`src/rtl/load_align_unit.sv`:
```
// Load alignment/extension unit: fetches one or two aligned memory beats and returns a sign/zero-extended result.
// Optional macro MISALIGN_SPLIT_EN enables two-beat handling of loads straddling a beat boundary.
module load_align_unit #(
    parameter int DATA_W = 32,
    parameter int ADDR_W = 32
) (
    input  logic              clk,
    input  logic              rst,
    input  logic              req_valid,
    output logic              req_ready,
    input  logic [ADDR_W-1:0] req_addr,
    input  logic [2:0]        req_mode,
    output logic              mem_req_valid,
    input  logic              mem_req_ready,
    output logic [ADDR_W-1:0] mem_addr,
    input  logic              mem_rvalid,
    input  logic [DATA_W-1:0] mem_rdata,
    output logic              rsp_valid,
    input  logic              rsp_ready,
    output logic [DATA_W-1:0] rsp_data,
    output logic              rsp_err
);
    localparam int BYTES = DATA_W / 8;
    localparam int OFF_W = $clog2(BYTES);

`ifdef MISALIGN_SPLIT_EN
    typedef enum logic [2:0] {IDLE, REQ0, WAIT0, REQ1, WAIT1, RESP} state_t;
`else
    typedef enum logic [2:0] {IDLE, REQ0, WAIT0, RESP} state_t;
`endif

    state_t              state_q, state_d;
    logic [ADDR_W-1:0]   addr_q;
    logic [2:0]          mode_q;
    logic [DATA_W-1:0]   rsp_data_q, rsp_data_d;
    logic                rsp_err_q, rsp_err_d;
    logic [OFF_W-1:0]    req_off, off_q;
    logic [ADDR_W-1:0]   base_q;
    logic                accept;

    function automatic logic [3:0] access_size(input logic [2:0] mode);
        case (mode)
            3'd1, 3'd4: access_size = 4'd1;
            3'd2, 3'd5: access_size = 4'd2;
            3'd3, 3'd6: access_size = 4'd4;
            3'd7:       access_size = 4'd8;
            default:    access_size = 4'd0;
        endcase
    endfunction

    function automatic logic supported(input logic [2:0] mode);
        if (mode == 3'd6 || mode == 3'd7)
            supported = (DATA_W == 64);
        else
            supported = (mode != 3'd0);
    endfunction

    function automatic logic is_split(input logic [OFF_W-1:0] off, input logic [2:0] mode);
        is_split = (int'(off) + int'(access_size(mode))) > BYTES;
    endfunction

    // Shift the merged beat pair down to the addressed byte, then keep size*8 bits with the right extension.
    function automatic logic [DATA_W-1:0] extend(input logic [2*DATA_W-1:0] merged,
                                                 input logic [OFF_W-1:0]    off,
                                                 input logic [2:0]          mode);
        logic [2*DATA_W-1:0]      sh;
        logic [DATA_W-1:0]        lo;
        logic signed [DATA_W-1:0] s;
        int                       pad;
        sh  = merged >> {off, 3'b000};
        lo  = sh[DATA_W-1:0];
        pad = DATA_W - 8 * int'(access_size(mode));
        if (mode == 3'd1 || mode == 3'd2 || mode == 3'd3) begin
            s      = lo << pad;
            extend = s >>> pad;
        end else begin
            extend = (lo << pad) >> pad;
        end
    endfunction

    assign req_off = req_addr[OFF_W-1:0];
    assign off_q   = addr_q[OFF_W-1:0];
    assign base_q  = {addr_q[ADDR_W-1:OFF_W], {OFF_W{1'b0}}};
    assign accept  = req_valid && (state_q == IDLE);

    assign rsp_data = rsp_data_q;
    assign rsp_err  = rsp_err_q;

`ifdef MISALIGN_SPLIT_EN
    logic [DATA_W-1:0] beat0_q;
    logic              beat0_we;

    always_ff @(posedge clk) begin
        if (beat0_we) beat0_q <= mem_rdata;
    end
`endif

    always_ff @(posedge clk) begin
        if (accept) begin
            addr_q <= req_addr;
            mode_q <= req_mode;
        end
    end

    always_ff @(posedge clk or posedge rst) begin
        if (rst) begin
            state_q    <= IDLE;
            rsp_data_q <= '0;
            rsp_err_q  <= 1'b0;
        end else begin
            state_q    <= state_d;
            rsp_data_q <= rsp_data_d;
            rsp_err_q  <= rsp_err_d;
        end
    end

    always_comb begin
        state_d       = state_q;
        rsp_data_d    = rsp_data_q;
        rsp_err_d     = rsp_err_q;
        req_ready     = 1'b0;
        mem_req_valid = 1'b0;
        mem_addr      = '0;
        rsp_valid     = 1'b0;
`ifdef MISALIGN_SPLIT_EN
        beat0_we      = 1'b0;
`endif
        case (state_q)
            IDLE: begin
                req_ready = 1'b1;
                if (req_valid) begin
                    if (!supported(req_mode)) begin
                        state_d    = RESP;
                        rsp_data_d = '0;
                        rsp_err_d  = (req_mode != 3'd0);
`ifndef MISALIGN_SPLIT_EN
                    end else if (is_split(req_off, req_mode)) begin
                        state_d    = RESP;
                        rsp_data_d = '0;
                        rsp_err_d  = 1'b1;
`endif
                    end else begin
                        state_d = REQ0;
                    end
                end
            end
            REQ0: begin
                mem_req_valid = 1'b1;
                mem_addr      = base_q;
                if (mem_req_ready) state_d = WAIT0;
            end
            WAIT0: begin
                if (mem_rvalid) begin
`ifdef MISALIGN_SPLIT_EN
                    if (is_split(off_q, mode_q)) begin
                        beat0_we = 1'b1;
                        state_d  = REQ1;
                    end else
`endif
                    begin
                        state_d    = RESP;
                        rsp_data_d = extend({{DATA_W{1'b0}}, mem_rdata}, off_q, mode_q);
                        rsp_err_d  = 1'b0;
                    end
                end
            end
`ifdef MISALIGN_SPLIT_EN
            REQ1: begin
                mem_req_valid = 1'b1;
                mem_addr      = base_q + ADDR_W'(BYTES);
                if (mem_req_ready) state_d = WAIT1;
            end
            WAIT1: begin
                if (mem_rvalid) begin
                    state_d    = RESP;
                    rsp_data_d = extend({mem_rdata, beat0_q}, off_q, mode_q);
                    rsp_err_d  = 1'b0;
                end
            end
`endif
            RESP: begin
                rsp_valid = 1'b1;
                if (rsp_ready) state_d = IDLE;
            end
            default: state_d = IDLE;
        endcase
    end
endmodule

```
`config.mk`:
```
export PLATFORM = asap7
export DESIGN_NAME = load_align_unit
export DESIGN_NICKNAME = d
export VERILOG_FILES = /design/src/rtl/load_align_unit.sv
export SDC_FILE = /design/constraint.sdc
export NUM_CORES = 1
export LEC_CHECK = 0
export ABC_CLOCK_PERIOD_IN_PS = 260
export BUFFER_PORTS_ARGS = -buffer_cell BUFx2_ASAP7_75t_R
export CAP_MARGIN = 30
export CORE_ASPECT_RATIO = 0.75
export CORE_MARGIN = 1
export CORE_UTILIZATION = 53
export CORNER = BC
export DETAILED_ROUTE_END_ITERATION = 12
export PLACE_DENSITY = 0.82
export SLEW_MARGIN = 25
export SYNTH_ARGS = -nofsm -noshare
export SYNTH_HDL_FRONTEND = slang
export SYNTH_SLANG_ARGS = --single-unit
```
`constraint.sdc`:
```
# times in ps, capacitances in fF
create_clock -name clk -period 260 [get_ports clk]
set_input_delay 39 -clock clk [delete_from_list [all_inputs] [get_ports clk]]
set_output_delay 39 -clock clk [all_outputs]
set_load 0.5 [all_outputs]
```
==> impl_metrics.prom, run 1 <==
# TYPE chip_impl_metric gauge
chip_impl_info{name="run_status",value="finished clean"} 1
chip_impl_metric{name="die_w",unit="um"} 14.4
chip_impl_info{name="setup.worst_path.start_class",value="flop"} 1
chip_impl_metric{name="start_util",unit=""} 0.537
chip_impl_metric{name="worstSkewPairLatency",unit="ps"} 47
chip_impl_info{name="critical_path.endpoint_type",value="output pin"} 1
chip_impl_info{name="crit_type",value="reg2out"} 1
chip_impl_metric{name="die-height",unit="um"} 11.3
chip_impl_metric{name="hold_ws",unit="ps"} 3.27
chip_impl_metric{name="clock-skew-final",unit="ps"} 2.83
chip_impl_metric{name="setup_total_negative_slack",unit="ps"} 0
chip_impl_metric{name="post-route-worst-setup-slack",unit="ps"} 10.6
chip_impl_metric{name="htree_levels",unit=""} 3
chip_impl_metric{name="max_cap_viol_count",unit=""} 0
chip_impl_info{name="yosys-top-cells-count",value="AO21x1_ASAP7_75t_R, NOR2x1_ASAP7_75t_R, INVx1_ASAP7_75t_R"} 1
chip_impl_metric{name="core_region_area",unit="um2"} 113
chip_impl_metric{name="multi_input_area",unit="um2"} 32.0
chip_impl_metric{name="grt_overflow",unit=""} 0
chip_impl_info{name="synth_top_cells_by_area",value="DFFASRHQNx1_ASAP7_75t_R, DFFHQNx1_ASAP7_75t_R, AO21x1_ASAP7_75t_R"} 1
chip_impl_metric{name="vdd_ir_drop_max",unit="uV"} 9010
chip_impl_metric{name="cts_max_path_buffers",unit=""} 2
chip_impl_metric{name="detail_route.vias_per_cell",unit=""} 6.89
chip_impl_metric{name="pwr_density_cell",unit="nW/um2"} 36500
chip_impl_metric{name="slew_violations",unit=""} 0
chip_impl_metric{name="worstPathRequired",unit="ps"} 221
chip_impl_metric{name="final_replace_weighted_congestion",unit=""} 0.619
chip_impl_metric{name="wire_length_of_the_first_global_routing_pass",unit="mm"} 2.18
chip_impl_metric{name="fmaxAchievable",unit="MHz"} 4010
chip_impl_metric{name="placement.setup.worst_slack",unit="ps"} 36.5
chip_impl_metric{name="detailedRoute.firstIterationViolations",unit=""} 134
chip_impl_metric{name="setup_viol",unit=""} 0
chip_impl_metric{name="final_net_count",unit=""} 727
chip_impl_metric{name="yosysWarnings",unit=""} 1
chip_impl_info{name="synth_largest_area_cell",value="DFFASRHQNx1_ASAP7_75t_R"} 1
chip_impl_info{name="synth.most_common_cell",value="AO21x1_ASAP7_75t_R"} 1
chip_impl_metric{name="avgSynthCellArea",unit="um2"} 0.125
chip_impl_metric{name="wl",unit="mm"} 1.39
chip_impl_metric{name="antenna_cells_inserted",unit=""} 0
chip_impl_metric{name="worst-slew-pin-transition",unit="ps"} 86.0
chip_impl_metric{name="synth_seq_area_share",unit=""} 0.387
chip_impl_info{name="cts_tree",value="done"} 1
chip_impl_metric{name="synth.distinct_cells",unit=""} 37
chip_impl_metric{name="post_route_cells_drive_above_1_share",unit=""} 0.390
chip_impl_metric{name="cp_max_fo",unit=""} 30
chip_impl_metric{name="dr_total_vias",unit=""} 5007
chip_impl_metric{name="route.antenna.remaining_nets",unit=""} 0
chip_impl_metric{name="post-route-drc-count",unit=""} 0
chip_impl_metric{name="final_min_period_over_clock_period",unit=""} 0.959
chip_impl_metric{name="gr-usage-all-layers",unit=""} 0.104
chip_impl_metric{name="cts.clk_slew.worst_paths",unit="ps"} 18
chip_impl_metric{name="slew-limit-headroom",unit=""} 0.731
chip_impl_metric{name="ys_seq_elements",unit=""} 70
chip_impl_metric{name="layout.filler_cells",unit=""} 671
chip_impl_metric{name="placementRows",unit=""} 34
chip_impl_info{name="grt_setup_unrepaired",value="no"} 1
chip_impl_metric{name="areaGrowthSynthToFinish",unit="%"} 23.8
chip_impl_metric{name="leakage",unit="nW"} 40.8
chip_impl_metric{name="seqCellArea",unit="um2"} 23.5
chip_impl_info{name="root_buffer",value="BUFx4_ASAP7_75t_R"} 1
chip_impl_metric{name="portBuffers",unit=""} 138
chip_impl_metric{name="hold_viol_final",unit=""} 0
chip_impl_metric{name="clock-sinks",unit=""} 70
chip_impl_metric{name="yosysTopAreaCellShare",unit=""} 0.219
chip_impl_metric{name="io_pins",unit=""} 141
chip_impl_metric{name="first_global_vias",unit=""} 4614
chip_impl_metric{name="wl_per_cell",unit="um"} 1.91
chip_impl_metric{name="grt_start_max_net_pins",unit=""} 38
chip_impl_metric{name="fin_crit",unit="ps"} 249
chip_impl_metric{name="cts_inserted_buffers",unit=""} 9
chip_impl_info{name="hold_path_class",value="in2reg"} 1
chip_impl_metric{name="design.die.area",unit="um2"} 162
chip_impl_metric{name="netlist_area",unit="um2"} 60.7
chip_impl_metric{name="detailedRoute.firstPassIterationCount",unit=""} 4
chip_impl_metric{name="place_hpwl",unit="mm"} 1.10
chip_impl_metric{name="synth_instances",unit=""} 487
chip_impl_metric{name="worst_ep_arrival_time",unit="ps"} 210
chip_impl_info{name="postSynth.topFlopCell",value="DFFHQNx1_ASAP7_75t_R"} 1
chip_impl_metric{name="synthArstFlopShare",unit=""} 0.500
==> final timing paths <==
check / start / endpoint / slack, ps / depth (start not counted)
max: state_q[0] / mem_addr[26] / 11 / 6
min: req_addr[7] / addr_q[7] / 3 / 2
max reg2reg: mode_q[0] / rsp_data[12] / 32 / 5
min reg2reg: rsp_data[23] / rsp_data[23] / 38 / 1
max in group asynchronous: rst / state_q[0] / 223 / 3
min in group asynchronous: rst / rsp_data[18] / 14 / 3
==> worst max-delay path: stages (launching register included) <==
cell                     delay (ps)
DFFASRHQNx1_ASAP7_75t_R          47
BUFx3_ASAP7_75t_R                21
INVx1_ASAP7_75t_R                17
NAND2x1_ASAP7_75t_R              14
BUFx6f_ASAP7_75t_R               25
NOR2x1_ASAP7_75t_R               13
BUFx2_ASAP7_75t_R                15
==> state kept, by name (all words and copies together), names as in the netlist <==
name,flops
addr_q,32
rsp_data,32
mode_q,3
state_q,2
rsp_err,1
==> cells in the final DEF, fill, tap and decap left out, types with 4 or more instances in the layout <==
cell	n
AND2x2_ASAP7_75t_R	38
AND3x1_ASAP7_75t_R	12
AO21x1_ASAP7_75t_R	86
AO22x1_ASAP7_75t_R	14
AO32x1_ASAP7_75t_R	12
AOI211x1_ASAP7_75t_R	4
AOI21x1_ASAP7_75t_R	9
BUFx2_ASAP7_75t_R	139
BUFx3_ASAP7_75t_R	14
BUFx4_ASAP7_75t_R	9
BUFx6f_ASAP7_75t_R	4
DFFASRHQNx1_ASAP7_75t_R	35
DFFHQNx1_ASAP7_75t_R	35
INVx1_ASAP7_75t_R	51
NAND2x1_ASAP7_75t_R	13
NOR2x1_ASAP7_75t_R	70
OA211x2_ASAP7_75t_R	9
OA21x2_ASAP7_75t_R	23
OAI22x1_ASAP7_75t_R	5
OR3x1_ASAP7_75t_R	7
TIEHIx1_ASAP7_75t_R	35
==> routing by layer <==
layer / vias up / track usage / wire length (um)
M1: 1936 / - / -
M2: 2570 / 0.241 / 492
M3: 396 / 0.186 / 597
M4: 105 / 0.0412 / 193
M5: 0 / 0.0484 / 104
M6: 0 / 0 / 0
M7: - / 0 / 0
==> per-stage QoR <==
step	util	total power, mW	instance area [um2]	cells
2_1_floorplan	-	2.14	62.2	522
3_3_place_gp	0.647	2.41	73.1	709
3_5_place_dp	0.647	2.43	73.1	709
4_1_cts	0.664	2.73	75.1	726
5_1_grt	0.665	2.84	75.2	727
6_report	0.665	2.74	75.2	727
==> layout make-up <==
cell class	instances	area share
Tap cell	68	0.0264
Inverter	54	0.0322
Timing Repair Buffer	156	0.158
Sequential cell	70	0.312
Clock inverter	4	0.00465
Multi-Input combinational cell	326	0.426
Clock buffer	12	0.0194
Tie cell	37	0.0215
==> power by group <==
part / switching [mW] / total (mW) / internal, mW
combinational: 0.825 / 1.64 / 0.813
sequential: 0.137 / 0.801 / 0.665
clock: 0.155 / 0.304 / 0.149
total: 1.12 / 2.74 / 1.63
==> cell families (layout without fill, tap and decap cells) <==
kind of cell               count (synthesis)  in the layout  share of synthesized area
other                                      2             37                    0.00144
AOI/OAI and AO/OA                        167            167                      0.287
adders and majority gates                  2              2                    0.00432
and+or+nand+nor                          154            154                      0.228
buffers and inverters                     89            226                     0.0850
DFF                                       70             70                      0.387
xor gates and xnor gates                   3              3                    0.00817
==> repair_timing <==
item,CTS,global route
endpoints found under the setup margin,30,30
setup buffers,1,1
hold buffers,0,0
gates resized for setup,3,1
Power figures use the tool's default switching activity.
==> run 2, diff against run 1 <==
==> constraint.sdc (replaced) <==
# times in ps, capacitances in fF
create_clock -name clk -period 260 [get_ports clk]
set_input_delay 26 -clock clk [delete_from_list [all_inputs] [get_ports clk]]
set_output_delay 26 -clock clk [all_outputs]
set_load 0.5 [all_outputs]
==> impl_metrics.prom, run 2 (synthesized netlist as in run 1, its figures left out) <==
# TYPE chip_impl_metric gauge
chip_impl_metric{name="postCtsSetupRepairBufs",unit=""} 0
chip_impl_metric{name="post_route_cells_drive_above_1_share",unit=""} 0.423
chip_impl_metric{name="cp_max_fo",unit=""} 30
chip_impl_metric{name="fmaxAchievable",unit="MHz"} 4020
chip_impl_metric{name="place_hpwl",unit="mm"} 1.10
chip_impl_metric{name="cts.clk_slew.worst_paths",unit="ps"} 18
chip_impl_metric{name="wire_length_of_the_first_global_routing_pass",unit="mm"} 2.23
chip_impl_metric{name="antenna_cells_inserted",unit=""} 0
chip_impl_info{name="layout.cells.most_common",value="BUFx2_ASAP7_75t_R"} 1
chip_impl_metric{name="place_inst",unit=""} 708
chip_impl_metric{name="vdd_ir_drop_max",unit="uV"} 8740
chip_impl_metric{name="slew-limit-headroom",unit=""} 0.726
chip_impl_info{name="run_status",value="finished clean"} 1
chip_impl_metric{name="fin_cells",unit=""} 765
chip_impl_metric{name="path_depth",unit=""} 5
chip_impl_metric{name="leakage",unit="nW"} 42.5
chip_impl_metric{name="swShare",unit=""} 0.406
chip_impl_metric{name="final_replace_weighted_congestion",unit=""} 0.612
chip_impl_info{name="highest_count_cells_in_the_layout_ignoring_fill_and_taps",value="BUFx2_ASAP7_75t_R, AO21x1_ASAP7_75t_R, NOR2x1_ASAP7_75t_R"} 1
chip_impl_metric{name="pwr-share-clk",unit=""} 0.117
chip_impl_info{name="crit_end",value="mem_addr[6]"} 1
chip_impl_metric{name="cts_inserted_buffers",unit=""} 9
chip_impl_info{name="critical_path.endpoint_type",value="output pin"} 1
chip_impl_metric{name="grt_overflow",unit=""} 0
chip_impl_metric{name="slew_violations",unit=""} 0
chip_impl_metric{name="worst-slew-pin-transition",unit="ps"} 87.7
chip_impl_metric{name="path_depth_of_the_worst_reg2reg_path",unit=""} 5
chip_impl_metric{name="pwr_density_cell",unit="nW/um2"} 35400
chip_impl_metric{name="dr_total_vias",unit=""} 5231
chip_impl_info{name="hold_path_class",value="in2reg"} 1
chip_impl_metric{name="io_pins",unit=""} 141
chip_impl_info{name="r2r_end",value="rsp_data[12]"} 1
chip_impl_info{name="setup.worst_path.start_class",value="flop"} 1
chip_impl_metric{name="route.antenna.remaining_nets",unit=""} 0
chip_impl_metric{name="areaGrowthSynthToFinish",unit="%"} 28.6
chip_impl_metric{name="worstSkewPairLatency",unit="ps"} 48
chip_impl_metric{name="max_cap_viol_count",unit=""} 0
chip_impl_metric{name="hold_ws",unit="ps"} 2.25
chip_impl_metric{name="combPwrFrac",unit=""} 0.592
chip_impl_metric{name="final_net_count",unit=""} 765
chip_impl_metric{name="worst_ep_arrival_time",unit="ps"} 223
chip_impl_metric{name="detailedRoute.firstIterationViolations",unit=""} 122
chip_impl_metric{name="slack_of_the_worst_reg_to_reg_path",unit="ps"} 32
chip_impl_metric{name="htree_levels",unit=""} 3
chip_impl_info{name="rr_startpoint",value="mode_q[0]"} 1
chip_impl_metric{name="detailedRoute.firstPassIterationCount",unit=""} 4
chip_impl_info{name="crit_path_cell_trace",value="BUFx3 -> NAND2x1 -> BUFx4 -> NOR2x1 -> BUFx2"} 1
chip_impl_metric{name="design.die.area",unit="um2"} 162
chip_impl_metric{name="placementRows",unit=""} 34
chip_impl_metric{name="detail_route.vias_per_cell",unit=""} 6.84
chip_impl_info{name="crit_type",value="reg2out"} 1
chip_impl_metric{name="net_switching_component_of_the_power",unit="mW"} 1.12
chip_impl_metric{name="core_region_area",unit="um2"} 113
chip_impl_info{name="cpLargestDelayFamily",value="buffers and inverters"} 1
chip_impl_metric{name="final_min_period_over_clock_period",unit=""} 0.957
chip_impl_metric{name="clock-skew-final",unit="ps"} 3.00
chip_impl_metric{name="power.share.sequential",unit=""} 0.292
chip_impl_metric{name="intPower",unit="mW"} 1.64
chip_impl_metric{name="grt_start_max_net_pins",unit=""} 38
chip_impl_metric{name="wl",unit="mm"} 1.41
chip_impl_metric{name="fin_crit",unit="ps"} 249
chip_impl_metric{name="critical-path-max-stage-delay",unit="ps"} 59
chip_impl_metric{name="worstPathRequired",unit="ps"} 234
chip_impl_info{name="root_buffer",value="BUFx4_ASAP7_75t_R"} 1
chip_impl_metric{name="first_global_vias",unit=""} 4873
chip_impl_info{name="grt_setup_unrepaired",value="no"} 1
chip_impl_metric{name="wl_per_cell",unit="um"} 1.85
chip_impl_metric{name="post-route-drc-count",unit=""} 0
chip_impl_metric{name="setup_viol",unit=""} 0
chip_impl_metric{name="gr-usage-all-layers",unit=""} 0.107
chip_impl_metric{name="clock-sinks",unit=""} 70
chip_impl_metric{name="path_buf_inv",unit=""} 3
chip_impl_metric{name="hold_viol_final",unit=""} 0
chip_impl_info{name="timing.critical_path.from",value="state_q[1]"} 1
chip_impl_metric{name="portBuffers",unit=""} 138
chip_impl_metric{name="start_util",unit=""} 0.537
chip_impl_metric{name="die-height",unit="um"} 11.3
chip_impl_metric{name="cts_max_path_buffers",unit=""} 2
chip_impl_metric{name="die_w",unit="um"} 14.4
chip_impl_info{name="cts_tree",value="done"} 1
chip_impl_info{name="critPathSlowestCell",value="DFFASRHQNx1_ASAP7_75t_R"} 1
chip_impl_metric{name="setup_total_negative_slack",unit="ps"} 0
chip_impl_metric{name="fin_total_pwr",unit="mW"} 2.76
[run 2: cell types whose count changed in the layout (fill, tap and decap cells not counted), sizes merged]
cell and change:
BUF +37, INV +1
[run 2: final cells by class]
class,instances,area (um2)
Fill cell,619,34.9
Multi-Input combinational cell,326,32.0
Tie cell,37,1.62
Clock inverter,5,0.437
Sequential cell,70,23.5
Inverter,54,2.42
Clock buffer,11,1.53
Timing Repair Buffer,194,14.6
Tap cell,68,1.98
[run 2: how the worst min path moves through the flow]
stage,startpoint,endpoint,depth (start not counted)
after floorplan,req_addr[26],addr_q[26],1
after global placement,rsp_data[20],rsp_data[20],1
after detailed placement,rsp_data[22],rsp_data[22],1
after CTS,req_addr[26],addr_q[26],3
after global routing,req_addr[5],addr_q[5],3
final,req_addr[23],addr_q[23],3
[run 2: power groups by stage]
stage | combinational (mW) | sequential (mW) | clock (mW)
after floorplan | 1.35 | 0.792 | 0
after global placement | 1.59 | 0.816 | 0
after detailed placement | 1.61 | 0.820 | 0
after CTS | 1.62 | 0.807 | 0.326
after global routing | 1.71 | 0.817 | 0.336
final | 1.63 | 0.806 | 0.322
[run 2: worst min-delay path, cell delays in order]
cell and delay, ps:
BUFx2_ASAP7_75t_R 11, BUFx2_ASAP7_75t_R 12, AO21x1_ASAP7_75t_R 14
[run 2: repair_timing]
item,CTS,global route
hold buffers,37,4
endpoints found under the hold margin,49,4
endpoints found under the setup margin,0,7
resized for setup,0,1
[run 2: through the flow]
step	setup slack (ps)	instance area, um2	util
6_report	11.3	78.1	0.691
5_1_grt	1.80	78.1	0.691
4_1_cts	8.97	77.8	0.688
3_5_place_dp	38.3	73.1	0.647
3_3_place_gp	41.3	73.1	0.647
2_1_floorplan	63.1	62.2	-
[run 2: routing by layer]
metal / wire (um) / global-route usage
M7: 0 / 0
M6: 4 / 0
M5: 100 / 0.0468
M4: 183 / 0.0342
M3: 628 / 0.204
M2: 495 / 0.243
==> run 3, diff against run 2 <==
CAP_MARGIN = unset   (was 30)
CORE_UTILIZATION = 54   (was 53)
CTS_BUF_LIST = BUFx8_ASAP7_75t_R   (was unset)
PLACE_DENSITY = 0.83   (was 0.82)
RECOVER_POWER = 100   (was unset)
==> impl_metrics.prom, run 3 (synthesized netlist as in run 1, its figures left out) <==
# TYPE chip_impl_metric gauge
chip_impl_info{name="run_status",value="finished clean"} 1
chip_impl_info{name="crit_end",value="mem_addr[27]"} 1
chip_impl_metric{name="die_w",unit="um"} 14.2
chip_impl_metric{name="dr_total_vias",unit=""} 5240
chip_impl_metric{name="max_cap_viol_count",unit=""} 0
chip_impl_info{name="cts_tree",value="done"} 1
chip_impl_metric{name="design.die.area",unit="um2"} 159
chip_impl_info{name="r2r_end",value="rsp_data[17]"} 1
chip_impl_metric{name="layout.filler_cells",unit=""} 597
chip_impl_info{name="layout.cells.most_common",value="BUFx2_ASAP7_75t_R"} 1
chip_impl_metric{name="slack_of_the_worst_reg_to_reg_path",unit="ps"} 16
chip_impl_metric{name="worstSkewPairLatency",unit="ps"} 41
chip_impl_metric{name="seqCellArea",unit="um2"} 23.5
chip_impl_metric{name="htree_levels",unit=""} 3
chip_impl_metric{name="worst_ep_arrival_time",unit="ps"} 223
chip_impl_info{name="grt_setup_unrepaired",value="no"} 1
chip_impl_info{name="timing.critical_path.from",value="state_q[1]"} 1
chip_impl_metric{name="dpl_cell_area",unit="um2"} 73.1
chip_impl_metric{name="areaGrowthSynthToFinish",unit="%"} 27.2
chip_impl_metric{name="cp_max_fo",unit=""} 30
chip_impl_metric{name="setup_viol",unit=""} 0
chip_impl_metric{name="slew_violations",unit=""} 0
chip_impl_metric{name="fmaxAchievable",unit="MHz"} 4020
chip_impl_metric{name="utilization",unit=""} 0.710
chip_impl_metric{name="worstPathRequired",unit="ps"} 234
chip_impl_metric{name="pwr_density_cell",unit="nW/um2"} 36100
chip_impl_metric{name="timing.hold.worst_path_depth",unit=""} 2
chip_impl_metric{name="detailedRoute.firstPassIterationCount",unit=""} 3
chip_impl_metric{name="setup_total_negative_slack",unit="ps"} 0
chip_impl_metric{name="antenna_cells_inserted",unit=""} 0
chip_impl_metric{name="portBuffers",unit=""} 138
chip_impl_metric{name="wirelength_m2",unit="um"} 506
chip_impl_metric{name="path_depth_of_the_worst_reg2reg_path",unit=""} 6
chip_impl_metric{name="detailedRoute.firstIterationViolations",unit=""} 168
chip_impl_metric{name="place_hpwl",unit="mm"} 1.14
chip_impl_metric{name="final_net_count",unit=""} 755
chip_impl_metric{name="critical-path-max-stage-delay",unit="ps"} 64
chip_impl_info{name="hold_path_class",value="in2reg"} 1
chip_impl_metric{name="hold_viol_final",unit=""} 0
chip_impl_info{name="setup.worst_path.start_class",value="flop"} 1
chip_impl_info{name="highest_count_cells_in_the_layout_ignoring_fill_and_taps",value="BUFx2_ASAP7_75t_R, AO21x1_ASAP7_75t_R, NOR2x1_ASAP7_75t_R"} 1
chip_impl_info{name="crit_path_cell_trace",value="BUFx3 -> NAND2x1 -> BUFx4 -> NOR2x1 -> BUFx2"} 1
chip_impl_metric{name="detail_route.vias_per_cell",unit=""} 6.96
chip_impl_metric{name="final_replace_weighted_congestion",unit=""} 0.610
chip_impl_metric{name="cts_max_path_buffers",unit=""} 2
chip_impl_metric{name="cts_inserted_buffers",unit=""} 9
chip_impl_metric{name="worst-slew-pin-transition",unit="ps"} 115
chip_impl_metric{name="final_min_period_over_clock_period",unit=""} 0.957
chip_impl_metric{name="wl_per_cell",unit="um"} 1.93
chip_impl_metric{name="fin_crit",unit="ps"} 249
chip_impl_metric{name="finish.instance_area",unit="um2"} 77.2
chip_impl_metric{name="core_region_area",unit="um2"} 109
chip_impl_metric{name="die-height",unit="um"} 11.2
chip_impl_info{name="crit_type",value="reg2out"} 1
chip_impl_info{name="root_buffer",value="BUFx8_ASAP7_75t_R"} 1
chip_impl_metric{name="first_global_vias",unit=""} 4880
chip_impl_metric{name="routed-wl-m4",unit="um"} 226
chip_impl_metric{name="vdd_ir_drop_max",unit="uV"} 8910
chip_impl_metric{name="post-route-drc-count",unit=""} 0
chip_impl_metric{name="clock-skew-final",unit="ps"} 2.31
chip_impl_metric{name="route.antenna.remaining_nets",unit=""} 0
chip_impl_metric{name="gr-usage-all-layers",unit=""} 0.114
chip_impl_info{name="critical_path.endpoint_type",value="output pin"} 1
chip_impl_metric{name="wire_length_of_the_first_global_routing_pass",unit="mm"} 2.29
chip_impl_info{name="critPathSlowestCell",value="DFFASRHQNx1_ASAP7_75t_R"} 1
chip_impl_metric{name="start_util",unit=""} 0.558
chip_impl_metric{name="grt_overflow",unit=""} 0
chip_impl_metric{name="io_pins",unit=""} 141
chip_impl_metric{name="multi_input_area",unit="um2"} 31.9
chip_impl_metric{name="cts.clk_slew.worst_paths",unit="ps"} 12
chip_impl_info{name="rr_startpoint",value="mode_q[2]"} 1
chip_impl_metric{name="grt_start_max_net_pins",unit=""} 38
chip_impl_metric{name="placementRows",unit=""} 33
chip_impl_metric{name="clock-sinks",unit=""} 70
chip_impl_metric{name="post_route_cells_drive_above_1_share",unit=""} 0.409
chip_impl_metric{name="slew-limit-headroom",unit=""} 0.642
chip_impl_metric{name="wl",unit="mm"} 1.46
chip_impl_metric{name="leakage",unit="nW"} 41.8
chip_impl_metric{name="m3WireLength",unit="um"} 640
## run 3: changes by cell type in the layout (fill, tap and decap cells not counted), sizes merged
cell and change:
BUF -10
## run 3: final cells by class
cell class / instances / area share
tie cells: 37 / 0.0210
multi-input cells: 326 / 0.412
flip-flops and latches: 70 / 0.304
clock buffers: 11 / 0.0249
inverters: 54 / 0.0313
repair buffers: 184 / 0.176
clock inverters: 5 / 0.00510
well taps: 66 / 0.0249
## run 3: timing repair
| item | 4_1_cts | 5_1_grt |
|---|---|---|
| setup endpoints to repair | 0 | 7 |
| hold buffers | 29 | 0 |
| setup buffers | 0 | 0 |
| resized for setup | 0 | 1 |
| endpoints found under the hold margin | 29 | 0 |
## run 3: where the power goes
part,internal [mW],total [mW],switching [mW]
logic,0.799,1.61,0.815
registers,0.667,0.811,0.144
clock network,0.201,0.360,0.159
## run 3: how the worst min path moves through the flow
stage,start,to,slack [ps]
after global placement,rsp_data[19],rsp_data[19],39
after floorplan,req_addr[26],addr_q[26],30
final,req_addr[1],addr_q[1],2
after CTS,req_addr[0],addr_q[0],1
after detailed placement,rsp_data[19],rsp_data[19],39
after global routing,req_addr[1],addr_q[1],0.9
## run 3: stage by stage
step                total power, mW  instances  hold WS [ps]  worst slack (ps)
detailed placement             2.43        708          38.9              34.2
finish                         2.78        753          1.73              11.1
floorplan                      2.14        522          29.6              63.1
global placement               2.41        708          39.5              39.4
global route                   2.88        753         0.889             0.692
CTS                            2.80        753          1.25              8.76
## run 3: layer usage
metal	vias to the layer above	part of all wire	track usage
M7	-	0	0
M6	0	0	0
M5	0	0.056	0.0393
M4	108	0.16	0.0463
M3	485	0.44	0.207
M2	2653	0.35	0.269
M1	1994	-	-
## run 3: critical path: cells and delay by family, from the launching register on
family,cells,cell delay (ps)
flops,1,64
simple gates,2,24
buf+inv,3,86
